$ cat src/rtl/tlp_fifo_arbiter.sv
// Merges two framed 72-bit snoop streams onto one FIFO write port.
// Whole frames are granted round-robin; stalled frames are aborted and every frame is followed by a fixed gap.
module tlp_fifo_arbiter #(
  parameter logic [2:0] GAP     = 3'd7,
  parameter logic [7:0] TIMEOUT = 8'd255
) (
  input  logic        clk,
  input  logic        sys_rst_n,
  input  logic [71:0] s0_din,
  input  logic        s0_valid,
  output logic        s0_ready,
  input  logic [71:0] s1_din,
  input  logic        s1_valid,
  output logic        s1_ready,
  output logic [71:0] din,
  output logic        wr_en,
  input  logic        full,
  output logic        grant,
  output logic        busy,
  output logic [15:0] abort_cnt
);

  localparam logic [71:0] ABORT_WORD = 72'h02_0000_0000_0000_0000;

  typedef enum logic [1:0] {ST_IDLE, ST_XFER, ST_ABORT, ST_GAP} state_t;

  localparam state_t POST_FRAME = (GAP != 3'd0) ? ST_GAP : ST_IDLE;

  state_t      state_q;
  logic        grant_q;
  logic        rr_q;
  logic [7:0]  timer_q;
  logic [2:0]  gap_cnt_q;
  logic [71:0] din_q;
  logic        wr_en_q;
  logic [15:0] abort_cnt_q;

  logic        cand0, cand1, go, sel;
  logic        g_valid, x_rdy;
  logic [71:0] g_din, sel_din;

  always_comb begin
    cand0   = s0_valid && s0_din[64];
    cand1   = s1_valid && s1_din[64];
    go      = !full && (cand0 || cand1);
    sel     = (cand0 && cand1) ? rr_q : cand1;
    sel_din = sel ? s1_din : s0_din;
    g_valid = grant_q ? s1_valid : s0_valid;
    g_din   = grant_q ? s1_din : s0_din;
    x_rdy   = !full && !g_din[64];
    s0_ready = 1'b0;
    s1_ready = 1'b0;
    // Readies are held low while reset is asserted so nothing is consumed then.
    if (sys_rst_n) begin
      case (state_q)
        ST_IDLE: begin
          s0_ready = (s0_valid && !s0_din[64]) || (go && !sel);
          s1_ready = (s1_valid && !s1_din[64]) || (go && sel);
        end
        ST_XFER: begin
          s0_ready = x_rdy && !grant_q;
          s1_ready = x_rdy && grant_q;
        end
        default: begin
          s0_ready = 1'b0;
          s1_ready = 1'b0;
        end
      endcase
    end
  end

  always_ff @(posedge clk) begin
    if (!sys_rst_n) begin
      state_q     <= ST_IDLE;
      grant_q     <= 1'b0;
      rr_q        <= 1'b0;
      timer_q     <= '0;
      gap_cnt_q   <= '0;
      din_q       <= '0;
      wr_en_q     <= 1'b0;
      abort_cnt_q <= '0;
    end else begin
      wr_en_q <= 1'b0;
      case (state_q)
        ST_IDLE: begin
          if (go) begin
            grant_q <= sel;
            din_q   <= sel_din;
            wr_en_q <= 1'b1;
            timer_q <= '0;
            // A start word that is also the last word is a complete one-word frame.
            if (sel_din[65]) begin
              rr_q      <= ~sel;
              gap_cnt_q <= GAP;
              state_q   <= POST_FRAME;
            end else begin
              state_q <= ST_XFER;
            end
          end
        end
        ST_XFER: begin
          if (g_valid && g_din[64]) begin
            state_q <= ST_ABORT;
          end else if (!full) begin
            if (g_valid) begin
              din_q   <= g_din;
              wr_en_q <= 1'b1;
              timer_q <= '0;
              if (g_din[65]) begin
                rr_q      <= ~grant_q;
                gap_cnt_q <= GAP;
                state_q   <= POST_FRAME;
              end
            end else if (timer_q == TIMEOUT - 8'd1) begin
              state_q <= ST_ABORT;
            end else begin
              timer_q <= timer_q + 8'd1;
            end
          end
        end
        ST_ABORT: begin
          if (!full) begin
            din_q     <= ABORT_WORD;
            wr_en_q   <= 1'b1;
            rr_q      <= ~grant_q;
            gap_cnt_q <= GAP;
            state_q   <= POST_FRAME;
            if (abort_cnt_q != 16'hFFFF) abort_cnt_q <= abort_cnt_q + 16'd1;
          end
        end
        ST_GAP: begin
          if (!full) begin
            din_q     <= '0;
            wr_en_q   <= 1'b1;
            gap_cnt_q <= gap_cnt_q - 3'd1;
            if (gap_cnt_q == 3'd1) state_q <= ST_IDLE;
          end
        end
        default: state_q <= ST_IDLE;
      endcase
    end
  end

  assign din       = din_q;
  assign wr_en     = wr_en_q;
  assign grant     = grant_q;
  assign busy      = (state_q == ST_XFER) || (state_q == ST_GAP);
  assign abort_cnt = abort_cnt_q;

endmodule

$ cat config.mk
export PLATFORM = ihp-sg13g2
export DESIGN_NAME = tlp_fifo_arbiter
export DESIGN_NICKNAME = d
export VERILOG_FILES = /design/src/rtl/tlp_fifo_arbiter.sv
export SDC_FILE = /design/constraint.sdc
export NUM_CORES = 1
export LEC_CHECK = 0
export ABC_AREA = 1
export BUFFER_PORTS_ARGS = -buffer_cell sg13g2_buf_2
export CAP_MARGIN = 20
export CELL_PAD_IN_SITES_DETAIL_PLACEMENT = 1
export CELL_PAD_IN_SITES_GLOBAL_PLACEMENT = 1
export CORE_ASPECT_RATIO = 0.7
export CORE_UTILIZATION = 34
export DETAILED_ROUTE_END_ITERATION = 10
export HOLD_SLACK_MARGIN = 0.08
export PLACE_DENSITY_LB_ADDON = 0.05
export SKIP_CTS_REPAIR_TIMING = 1
export SYNTH_ARGS = -nofsm -noshare
export SYNTH_HDL_FRONTEND = slang
export SYNTH_SLANG_ARGS = --single-unit
$ cat constraint.sdc
create_clock -name clk -period 2.08 [get_ports clk]
set_input_delay 0.624 -clock clk [delete_from_list [all_inputs] [get_ports clk]]
set_output_delay 0.624 -clock clk [all_outputs]
set_load 0.03 [all_outputs]
==> results of run 1 <==
-- per-stage QoR --
stage	setup slack, ns	total power, W	TNS [ns]	hold WS (ns)
floorplan	0.211	0.00545	0	0.265
global placement	0.121	0.00656	0	0.280
detailed placement	0.00781	0.00667	0	0.290
CTS	0.0354	0.00846	0	0.299
global route	-0.0125	0.00890	-0.0148	0.313
finish	0.0764	0.00842	0	0.304
-- worst paths after layout --
kind           startpoint  cells past startpoint            to  slack, ns
max            s0_din[64]                     10      s1_ready       0.08
min          abort_cnt[7]                      2  abort_cnt[7]       0.30
max reg2reg  abort_cnt[1]                     13  abort_cnt[2]       0.24
min reg2reg  abort_cnt[7]                      2  abort_cnt[7]       0.30
-- power groups by stage --
stage,Sequential (W),Combinational (W),Clock (W)
2_1_floorplan,0.00401,0.00144,0
3_3_place_gp,0.00366,0.00291,0
3_5_place_dp,0.00367,0.00300,0
4_1_cts,0.00365,0.00301,0.00181
5_1_grt,0.00369,0.00333,0.00188
6_report,0.00364,0.00301,0.00177
-- state kept, by name (all words and copies together), names as in the netlist --
signal / flops
din: 72
abort_cnt: 16
timer_q: 8
gap_cnt_q: 3
state_q: 2
grant: 1
rr_q: 1
wr_en: 1
-- cell families (layout without fill, tap and decap cells) --
| logic type | Yosys count | after routing | synth area share |
|---|---|---|---|
| other | 1 | 104 | 0.000756 |
| xor gates and xnor gates | 9 | 9 | 0.0136 |
| buffers and inverters | 91 | 403 | 0.0720 |
| DFF | 104 | 104 | 0.531 |
| AOI/OAI and AO/OA | 260 | 260 | 0.261 |
| and+or+nand+nor | 140 | 140 | 0.122 |
-- worst min-delay path, stage by stage, from the launching register on --
cell	delay (ns)
dfrbpq_1	0.19
a21oi_1	0.05
nor2_1	0.03
-- layout make-up --
class / instances / share of cell area
Tie cell: 104 / 0.0552
Clock buffer: 17 / 0.0548
Clock inverter: 8 / 0.00318
Multi-Input combinational cell: 409 / 0.279
Sequential cell: 104 / 0.373
Inverter: 41 / 0.0167
Timing Repair Buffer: 337 / 0.218
-- cell usage after synthesis (all sizes together) --
cell type / instances / area share
and3: 2 / 0.0026
xnor2: 7 / 0.011
nor2b: 2 / 0.0019
tiehi: 1 / 0.00076
a22oi: 73 / 0.083
nand4: 4 / 0.0045
nand2: 52 / 0.041
o21ai: 84 / 0.079
buf: 50 / 0.048
nand3: 19 / 0.018
nand2b: 2 / 0.0019
a221oi: 1 / 0.0015
dfrbpq: 104 / 0.53
a21o: 1 / 0.0013
nor4: 1 / 0.0011
xor2: 2 / 0.0030
nor3: 20 / 0.021
inv: 41 / 0.024
nor2: 38 / 0.029
a21oi: 101 / 0.096
-- layer usage --
metal	track usage	up-vias	routed length, um
Metal5	0	-	0
Metal1	-	2957	-
Metal2	0.226	2623	15900
Metal4	0	0	491
Metal3	0.150	67	13100
==> out/qor.yml, run 1 <==
seq_area_um2: 5090
synth_cells: 605
drv_fanout: 1
antenna_found_initial: 0
fin_area_um2: 13700
nets: 1163
num_antenna_cells: 0
vdd_ir_drop_max_mv: 10.8
setup_viol: 0
grt_overflow_total: 0
synth.avg_cell_area_um2: 15.9
period_share: 0.963
critPathKind: "input pin to primary output"
grt_max_degree: 17
internal_power_w: 0.00565
start_kind: "input pin"
yosysWarnings: 1
switching_share: 0.329
final_cell_mix: "buf_2, dfrbpq_1, tiehi, a21oi_1, o21ai_1"
drtIter0Drc: 225
wirelength_mm: 29.4
cts-buffers-inserted: 17
crit_arrival_ns: 1.38
relSlewSlack: 0.892
final_hold_viol_count: 0
final-instance-count-excl-fill: 1020
worstMarginPinSlew_ns: 0.271
yosys_register_bits: 104
clock_tree.buffer_depth: 2
wire_per_inst_um: 28.9
p_seq_frac: 0.433
slowest_stage: "buf_2"
status: "finished with violations"
crit_buf_inv: 5
die-height_um: 176
nFillCells: 1943
violations: "max-fanout violations"
initial_core_util: 0.352
vias_per_cell: 5.54
hold_class: "flop to flop"
place_area_um2: 12800
hpwl_mm: 24.8
drtAntennaViolNets: 0
grt_pass1_wl_mm: 43.6
area_delta_synth_final_pct: 42.5
leakagePower_nw: 827
fp-row-count: 36
root_buffer: "buf_8"
multiInputGateArea_um2: 3820
max_cap_violations: 0
yosysUniqueCellTypes: 28
finalMaxSlewViolations: 0
path_max_fanout: 3
die_w_um: 236
drive_gt1_frac: 0.293
vias: 5647
required_ns: 1.46
end_kind: "primary output"
clock-sinks: 104
dp_cells: 988
cpLargestDelayFamily: "buffers and inverters"
comb_power_share: 0.358
yosysSeqAreaShare: 0.531
final_common_cell: "buf_2"
tapCellCount: 0
h-tree-depth: 4
fp.coreArea_um2: 27200
cts_tree: "built"
portBuffers: 241
fin_skew_ns: 0.00543
gp_congestion: 0.598
dieArea_um2: 41400
p_clk_frac: 0.210
power.switching_w: 0.00277
fmax_mhz: 499
synth_area_um2: 9600
powerDensity_nw_per_um2: 616
fin_util: 0.502
fin_crit_ns: 2.00
grt_pass1_vias: 6094
clk_pin_slew_worst_paths_ns: 0.03
crit_chain: "buf_2 -> nand2_1 -> inv_1 -> nand2b_1 -> buf_1 -> inv_1 -> o21ai_1 -> nand3_1 -> a21oi_1 -> buf_2"
grt.total_usage: 0.0921
clk_latency_ns: 0.30
drc: 0
slowest_delay_ns: 0.13
pin_count: 242
dr.pass1.iters: 4
No activity file was read; power rests on OpenSTA's default activity.
==> run 2: changes to the inputs <==
--- a/config.mk
+++ b/config.mk
@@ -10,11 +10,10 @@
 export CAP_MARGIN = 20
 export CELL_PAD_IN_SITES_DETAIL_PLACEMENT = 1
 export CELL_PAD_IN_SITES_GLOBAL_PLACEMENT = 1
-export CORE_ASPECT_RATIO = 0.7
 export CORE_UTILIZATION = 34
 export DETAILED_ROUTE_END_ITERATION = 10
 export HOLD_SLACK_MARGIN = 0.08
-export PLACE_DENSITY_LB_ADDON = 0.05
+export PLACE_DENSITY_LB_ADDON = 0.3
 export SKIP_CTS_REPAIR_TIMING = 1
 export SYNTH_ARGS = -nofsm -noshare
 export SYNTH_HDL_FRONTEND = slang
==> run 2 against run 1 <==
  * The flow still finishes with violations (max-fanout violations)
  * Register-to-register slack better by 0.02 ns
  * Cell count stayed put
  * Combinational power is 4% higher
  * Largest power group unchanged
  * Via count is 4.4% lower
  * Non-clock buffer count stayed put
  * Flip-flop and latch count stayed put
  * Critical path depth stayed put
  * Critical endpoint is now s0_ready
  * Sequential power hardly changed
  * Largest cell class unchanged
  * Clock-buffer cell count stayed put
  * Highest routed layer unchanged
==> out/qor.yml, run 2 (synthesized netlist as in run 1, its figures left out) <==
slowest_stage: "buf_2"  # unchanged
fp.coreArea_um2: 27900  # was 27200 um^2
start_kind: "input pin"  # unchanged
crit_buf_inv: 3  # was 5
worstMarginPinSlew_ns: 0.319  # was 0.271 ns
cpLargestDelayFamily: "simple AND/OR/NAND/NOR gates"  # was buffers and inverters
rsz0062_at_grt: "true"
portBuffers: 241  # unchanged
final_hold_viol_count: 0  # unchanged
seq_area_um2: 5090  # unchanged
nets: 1163  # unchanged
crit_arrival_ns: 1.37  # was 1.38 ns
die_w_um: 203  # was 236 um
antenna_found_initial: 0  # unchanged
clock-sinks: 104  # unchanged
required_ns: 1.46  # about the same
dr.pass1.iters: 4  # unchanged
h-tree-depth: 4  # unchanged
drv_fanout: 1  # unchanged
dpl_worst_slack_ns: 0.0258  # was 0.00781 ns
clk_pin_slew_worst_paths_ns: 0.03  # about the same
num_antenna_cells: 0  # unchanged
tns_ns: 0  # unchanged
grt.total_usage: 0.0878  # was 0.0921
relSlewSlack: 0.873  # was 0.892
drc: 0  # unchanged
grt_max_degree: 17  # unchanged
final_common_cell: "buf_2"  # unchanged
cp_num_cells: 10  # unchanged
end_kind: "primary output"  # unchanged
fmax_mhz: 502  # was 499 MHz
dp_cells: 993  # was 988
initial_core_util: 0.345  # was 0.352
final_cell_mix: "buf_2, dfrbpq_1, tiehi, a21oi_1, o21ai_1"  # unchanged
drive_gt1_frac: 0.295  # was 0.293
hold_class: "flop to flop"  # unchanged
cts_tree: "built"  # unchanged
grt_pass1_vias: 5915  # was 6094
fin_crit_ns: 1.99  # was 2.00 ns
cp-startpoint: "s0_din[64]"  # unchanged
pin_count: 242  # unchanged
period_share: 0.957  # was 0.963
vdd_ir_drop_max_mv: 7.71  # was 10.8 mV
grt_overflow_total: 0  # unchanged
r2r-start: "abort_cnt[1]"  # unchanged
tapCellCount: 0  # unchanged
status: "finished with violations"  # unchanged
vias_per_cell: 5.30  # was 5.54
totalPowerFinal_w: 0.00850  # was 0.00842 W
setup_ws_ns: 0.0888  # was 0.0764 ns
dieArea_um2: 41200  # was 41400 um^2
setup_viol: 0  # unchanged
cts-buffers-inserted: 17  # unchanged
fin_area_um2: 13800  # was 13700 um^2
nFillCells: 1997  # was 1943
multiInputGateArea_um2: 3820  # about the same
root_buffer: "buf_8"  # unchanged
leakagePower_nw: 867  # was 827 nW
critPathKind: "input pin to primary output"  # unchanged
hpwl_mm: 22.5  # was 24.8 mm
vias: 5401  # was 5647
grt_pass1_wl_mm: 40.8  # was 43.6 mm
final-instance-count-excl-fill: 1020  # unchanged
reg2reg_depth: 12  # was 13
largest_reg_flops: 72  # unchanged
fp-row-count: 44  # was 36
wire_per_inst_um: 26.7  # was 28.9 um
clk_latency_ns: 0.30  # about the same
die-height_um: 203  # was 176 um
timing.rr.end: "abort_cnt[1]"  # was abort_cnt[2]
ff2ff_setup_slack_ns: 0.26  # was 0.24 ns
clock_tree.buffer_depth: 2  # unchanged
path_common_cell: "nand2_1"
crit_chain: "buf_2 -> nand2_1 -> inv_1 -> nand2b_1 -> nand2_1 -> nand2_1 -> nor2_1 -> nor3_1 -> nor2_2 -> buf_2"  # was buf_2 -> nand2_1 -> inv_1 -> nand2b_1 -> buf_1 -> inv_1 -> o21ai_1 -> nand3_1 -> a21oi_1 -> buf_2
fin_skew_ns: 0.00426  # was 0.00543 ns
gp_congestion: 0.605  # was 0.598
powerDensity_nw_per_um2: 618  # was 616 nW/um^2
drtIter0Drc: 229  # was 225
place_area_um2: 12900  # was 12800 um^2
wirelength_mm: 27.2  # was 29.4 mm
path_max_fanout: 3  # unchanged
max_cap_violations: 0  # unchanged
drtAntennaViolNets: 0  # unchanged
violations: "max-fanout violations"  # unchanged
cp-endpoint: "s0_ready"  # was s1_ready
finalMaxSlewViolations: 0  # unchanged
slowest_delay_ns: 0.13  # about the same
area_delta_synth_final_pct: 43.4  # was 42.5%
## run 2: worst min-delay path by stage
stage	start	end	cells past startpoint
final	timer_q[4]	timer_q[4]	2
after global routing	timer_q[4]	timer_q[4]	2
after CTS	timer_q[4]	timer_q[4]	2
after detailed placement	timer_q[4]	timer_q[4]	2
after global placement	timer_q[4]	timer_q[4]	2
after floorplan	timer_q[4]	timer_q[4]	2
## run 2: final cells by class
cell class | count | share of cell area
inverters | 41 | 0.0166
clock inverters | 8 | 0.00316
clock buffers | 17 | 0.0544
flip-flops and latches | 104 | 0.370
tie cells | 104 | 0.0548
multi-input cells | 409 | 0.277
repair buffers | 337 | 0.223
## run 2: routing by layer
metal   GRT usage  wire length [um]  up-vias
Metal5          0                 0        -
Metal4          0               321        0
Metal3      0.138             12000       47
Metal2      0.222             14900     2399
Metal1          -                 -     2955
## run 2: through the flow
step           utilization  hold slack (ns)
3_5_place_dp         0.464            0.292
4_1_cts              0.493            0.300
3_3_place_gp         0.464            0.281
5_1_grt              0.494            0.320
2_1_floorplan            -            0.265
6_report             0.494            0.290
## run 2: worst min-delay path: stages (launching register included)
cell and delay (ns):
dfrbpq_1 0.18, a21oi_1 0.05, nor3_1 0.03
## run 2: power breakdown
part	switching (W)	internal [W]
Clock	0.000589	0.00116
Combinational	0.00194	0.00118
Sequential	0.000193	0.00344
==> run 3: changes to the inputs <==
--- a/config.mk
+++ b/config.mk
@@ -6,7 +6,7 @@
 export NUM_CORES = 1
 export LEC_CHECK = 0
 export ABC_AREA = 1
-export BUFFER_PORTS_ARGS = -buffer_cell sg13g2_buf_2
+export BUFFER_PORTS_ARGS = -buffer_cell sg13g2_buf_4
 export CAP_MARGIN = 20
 export CELL_PAD_IN_SITES_DETAIL_PLACEMENT = 1
 export CELL_PAD_IN_SITES_GLOBAL_PLACEMENT = 1
==> run 3 against run 2 <==
  * The flow still finishes with violations (max-fanout violations)
  * Clock skew grew 0.0033 ns
  * Sequential share of layout area shrank 3.1 points
  * Cell count shrank 0.78%
  * Utilization grew 4.5 points
  * Non-clock buffer count shrank 8
  * Design area grew 9.1%
  * Worst setup slack gained 0.0039 ns
  * Critical path type unchanged
==> out/qor.yml, run 3 (synthesized netlist as in run 1, its figures left out) <==
crit_buf_inv: 3  # unchanged
finalMaxSlewViolations: 0  # unchanged
wl_metal4_um: 427  # was 321 um
wl_metal2_mm: 14.7  # was 14.9 mm
final_common_cell: "buf_4"  # was buf_2
die-height_um: 203  # unchanged
switching_share: 0.315  # was 0.320
slowest_stage: "buf_8"  # was buf_2
clk_pin_slew_worst_paths_ns: 0.03  # about the same
path_max_fanout: 3  # unchanged
die_w_um: 203  # unchanged
leakagePower_nw: 823  # was 867 nW
final_hold_viol_count: 0  # unchanged
status: "finished with violations"  # unchanged
final_cell_mix: "buf_4, tiehi, dfrbpq_1, a21oi_1, o21ai_1"  # was buf_2, dfrbpq_1, tiehi, a21oi_1, o21ai_1
drive_gt1_frac: 0.299  # was 0.295
clock_tree.buffer_depth: 2  # unchanged
relSlewSlack: 0.894  # was 0.873
drc: 0  # unchanged
vias: 5367  # was 5401
p_seq_frac: 0.417  # was 0.427
grt_pass1_vias: 5981  # was 5915
gp_congestion: 0.594  # was 0.605
fin_skew_ns: 0.00753  # was 0.00426 ns
p_clk_frac: 0.201  # was 0.206
final-instance-count-excl-fill: 1012  # was 1020
place_area_um2: 14200  # was 12900 um^2
cpLargestDelayFamily: "simple AND/OR/NAND/NOR gates"  # unchanged
path_common_cell: "nand2_1"  # unchanged
fmax_mhz: 503  # was 502 MHz
fin_crit_ns: 1.99  # about the same
fin_area_um2: 15000  # was 13800 um^2
totalPowerFinal_w: 0.00876  # was 0.00850 W
internal_power_w: 0.00600  # was 0.00578 W
period_share: 0.955  # was 0.957
area_delta_synth_final_pct: 56.3  # was 43.4%
slowest_delay_ns: 0.11  # was 0.13 ns
nets: 1155  # was 1163
crit_arrival_ns: 1.36  # was 1.37 ns
max_cap_violations: 0  # unchanged
crit_chain: "buf_4 -> nand2_1 -> inv_1 -> nand2b_1 -> nand2_1 -> nand2_1 -> nor2_2 -> nor3_1 -> nor2_2 -> buf_8"  # was buf_2 -> nand2_1 -> inv_1 -> nand2b_1 -> nand2_1 -> nand2_1 -> nor2_1 -> nor3_1 -> nor2_2 -> buf_2
comb_power_share: 0.381  # was 0.366
top_layer: "Metal4"  # unchanged
drv_fanout: 1  # unchanged
required_ns: 1.46  # about the same
drtAntennaViolNets: 0  # unchanged
wl_metal3_mm: 12.6  # was 12.0 mm
dp_cells: 985  # was 993
grt.total_usage: 0.0899  # was 0.0878
critPathKind: "input pin to primary output"  # unchanged
root_buffer: "buf_8"  # unchanged
power.switching_w: 0.00276  # was 0.00272 W
portBuffers: 241  # unchanged
pin_count: 242  # unchanged
worstMarginPinSlew_ns: 0.267  # was 0.319 ns
powerDensity_nw_per_um2: 584  # was 618 nW/um^2
setup_viol: 0  # unchanged
grt_pass1_wl_mm: 41.5  # was 40.8 mm
hold_class: "flop to flop"  # unchanged
num_antenna_cells: 0  # unchanged
fp.coreArea_um2: 27900  # unchanged
clk_latency_ns: 0.31  # was 0.30 ns
nFillCells: 1897  # was 1997
cts_tree: "built"  # unchanged
h-tree-depth: 4  # unchanged
cts-buffers-inserted: 17  # unchanged
tapCellCount: 0  # unchanged
grt_max_degree: 17  # unchanged
wire_per_inst_um: 27.4  # was 26.7 um
initial_core_util: 0.345  # unchanged
vias_per_cell: 5.30  # about the same
antenna_found_initial: 0  # unchanged
dr.pass1.iters: 4  # unchanged
dieArea_um2: 41200  # unchanged
wirelength_mm: 27.7  # was 27.2 mm
largest_reg_flops: 72  # unchanged
drtIter0Drc: 167  # was 229
vdd_ir_drop_max_mv: 8.30  # was 7.71 mV
start_kind: "input pin"  # unchanged
clock-sinks: 104  # unchanged
grt_overflow_total: 0  # unchanged
hpwl_mm: 23.2  # was 22.5 mm
end_kind: "primary output"  # unchanged
fp-row-count: 44  # unchanged
violations: "max-fanout violations"  # unchanged
## run 3: power groups by stage
stage                     clock network (W)  registers [W]  logic (W)
after CTS                           0.00181        0.00366    0.00335
after floorplan                           0        0.00401    0.00144
after global routing                0.00189        0.00370    0.00365
after global placement                    0        0.00367    0.00326
after detailed placement                  0        0.00368    0.00333
final                               0.00176        0.00365    0.00334
## run 3: final cells by class
class,instances,area [um^2],share of cell area
Clock buffer,17,749,0.0499
Clock inverter,8,43.5,0.00290
Inverter,41,232,0.0155
Multi-Input combinational cell,409,3820,0.255
Sequential cell,104,5100,0.340
Tie cell,104,755,0.0503
Timing Repair Buffer,329,4310,0.287
## run 3: worst reg2reg max path: stages (launching register included)
cell and delay, ns:
dfrbpq_1 0.21, inv_1 0.08, nor3_2 0.15, nand4_1 0.22, nor3_2 0.19, nand3_1 0.19
nor3_2 0.12, nand3_1 0.08, buf_1 0.14, buf_1 0.14, nand2_1 0.07, nand2_1 0.05
nand2_1 0.04, nor2_1 0.03
## run 3: through the flow
step | hold WS, ns | utilization | setup WS [ns] | TNS (ns)
4_1_cts | 0.299 | 0.537 | 0.0122 | 0
5_1_grt | 0.310 | 0.539 | -0.00358 | -0.00358
6_report | 0.297 | 0.539 | 0.0927 | 0
3_5_place_dp | 0.288 | 0.509 | -0.221 | -1.99
3_3_place_gp | 0.278 | 0.508 | 0.0528 | 0
2_1_floorplan | 0.265 | - | 0.211 | 0
## run 3: final timing paths
kind,start,slack (ns),to,depth (start not counted)
max reg2reg,abort_cnt[3],0.26,abort_cnt[3],13
min reg2reg,timer_q[4],0.30,timer_q[4],2
min,timer_q[4],0.30,timer_q[4],2
max,s0_din[64],0.09,s0_ready,10
## run 3: routing by layer
metal   global-route usage  vias up
Metal4                   0        0
Metal1                   -     2946
Metal5                   0        -
Metal3               0.147       45
Metal2               0.221     2376
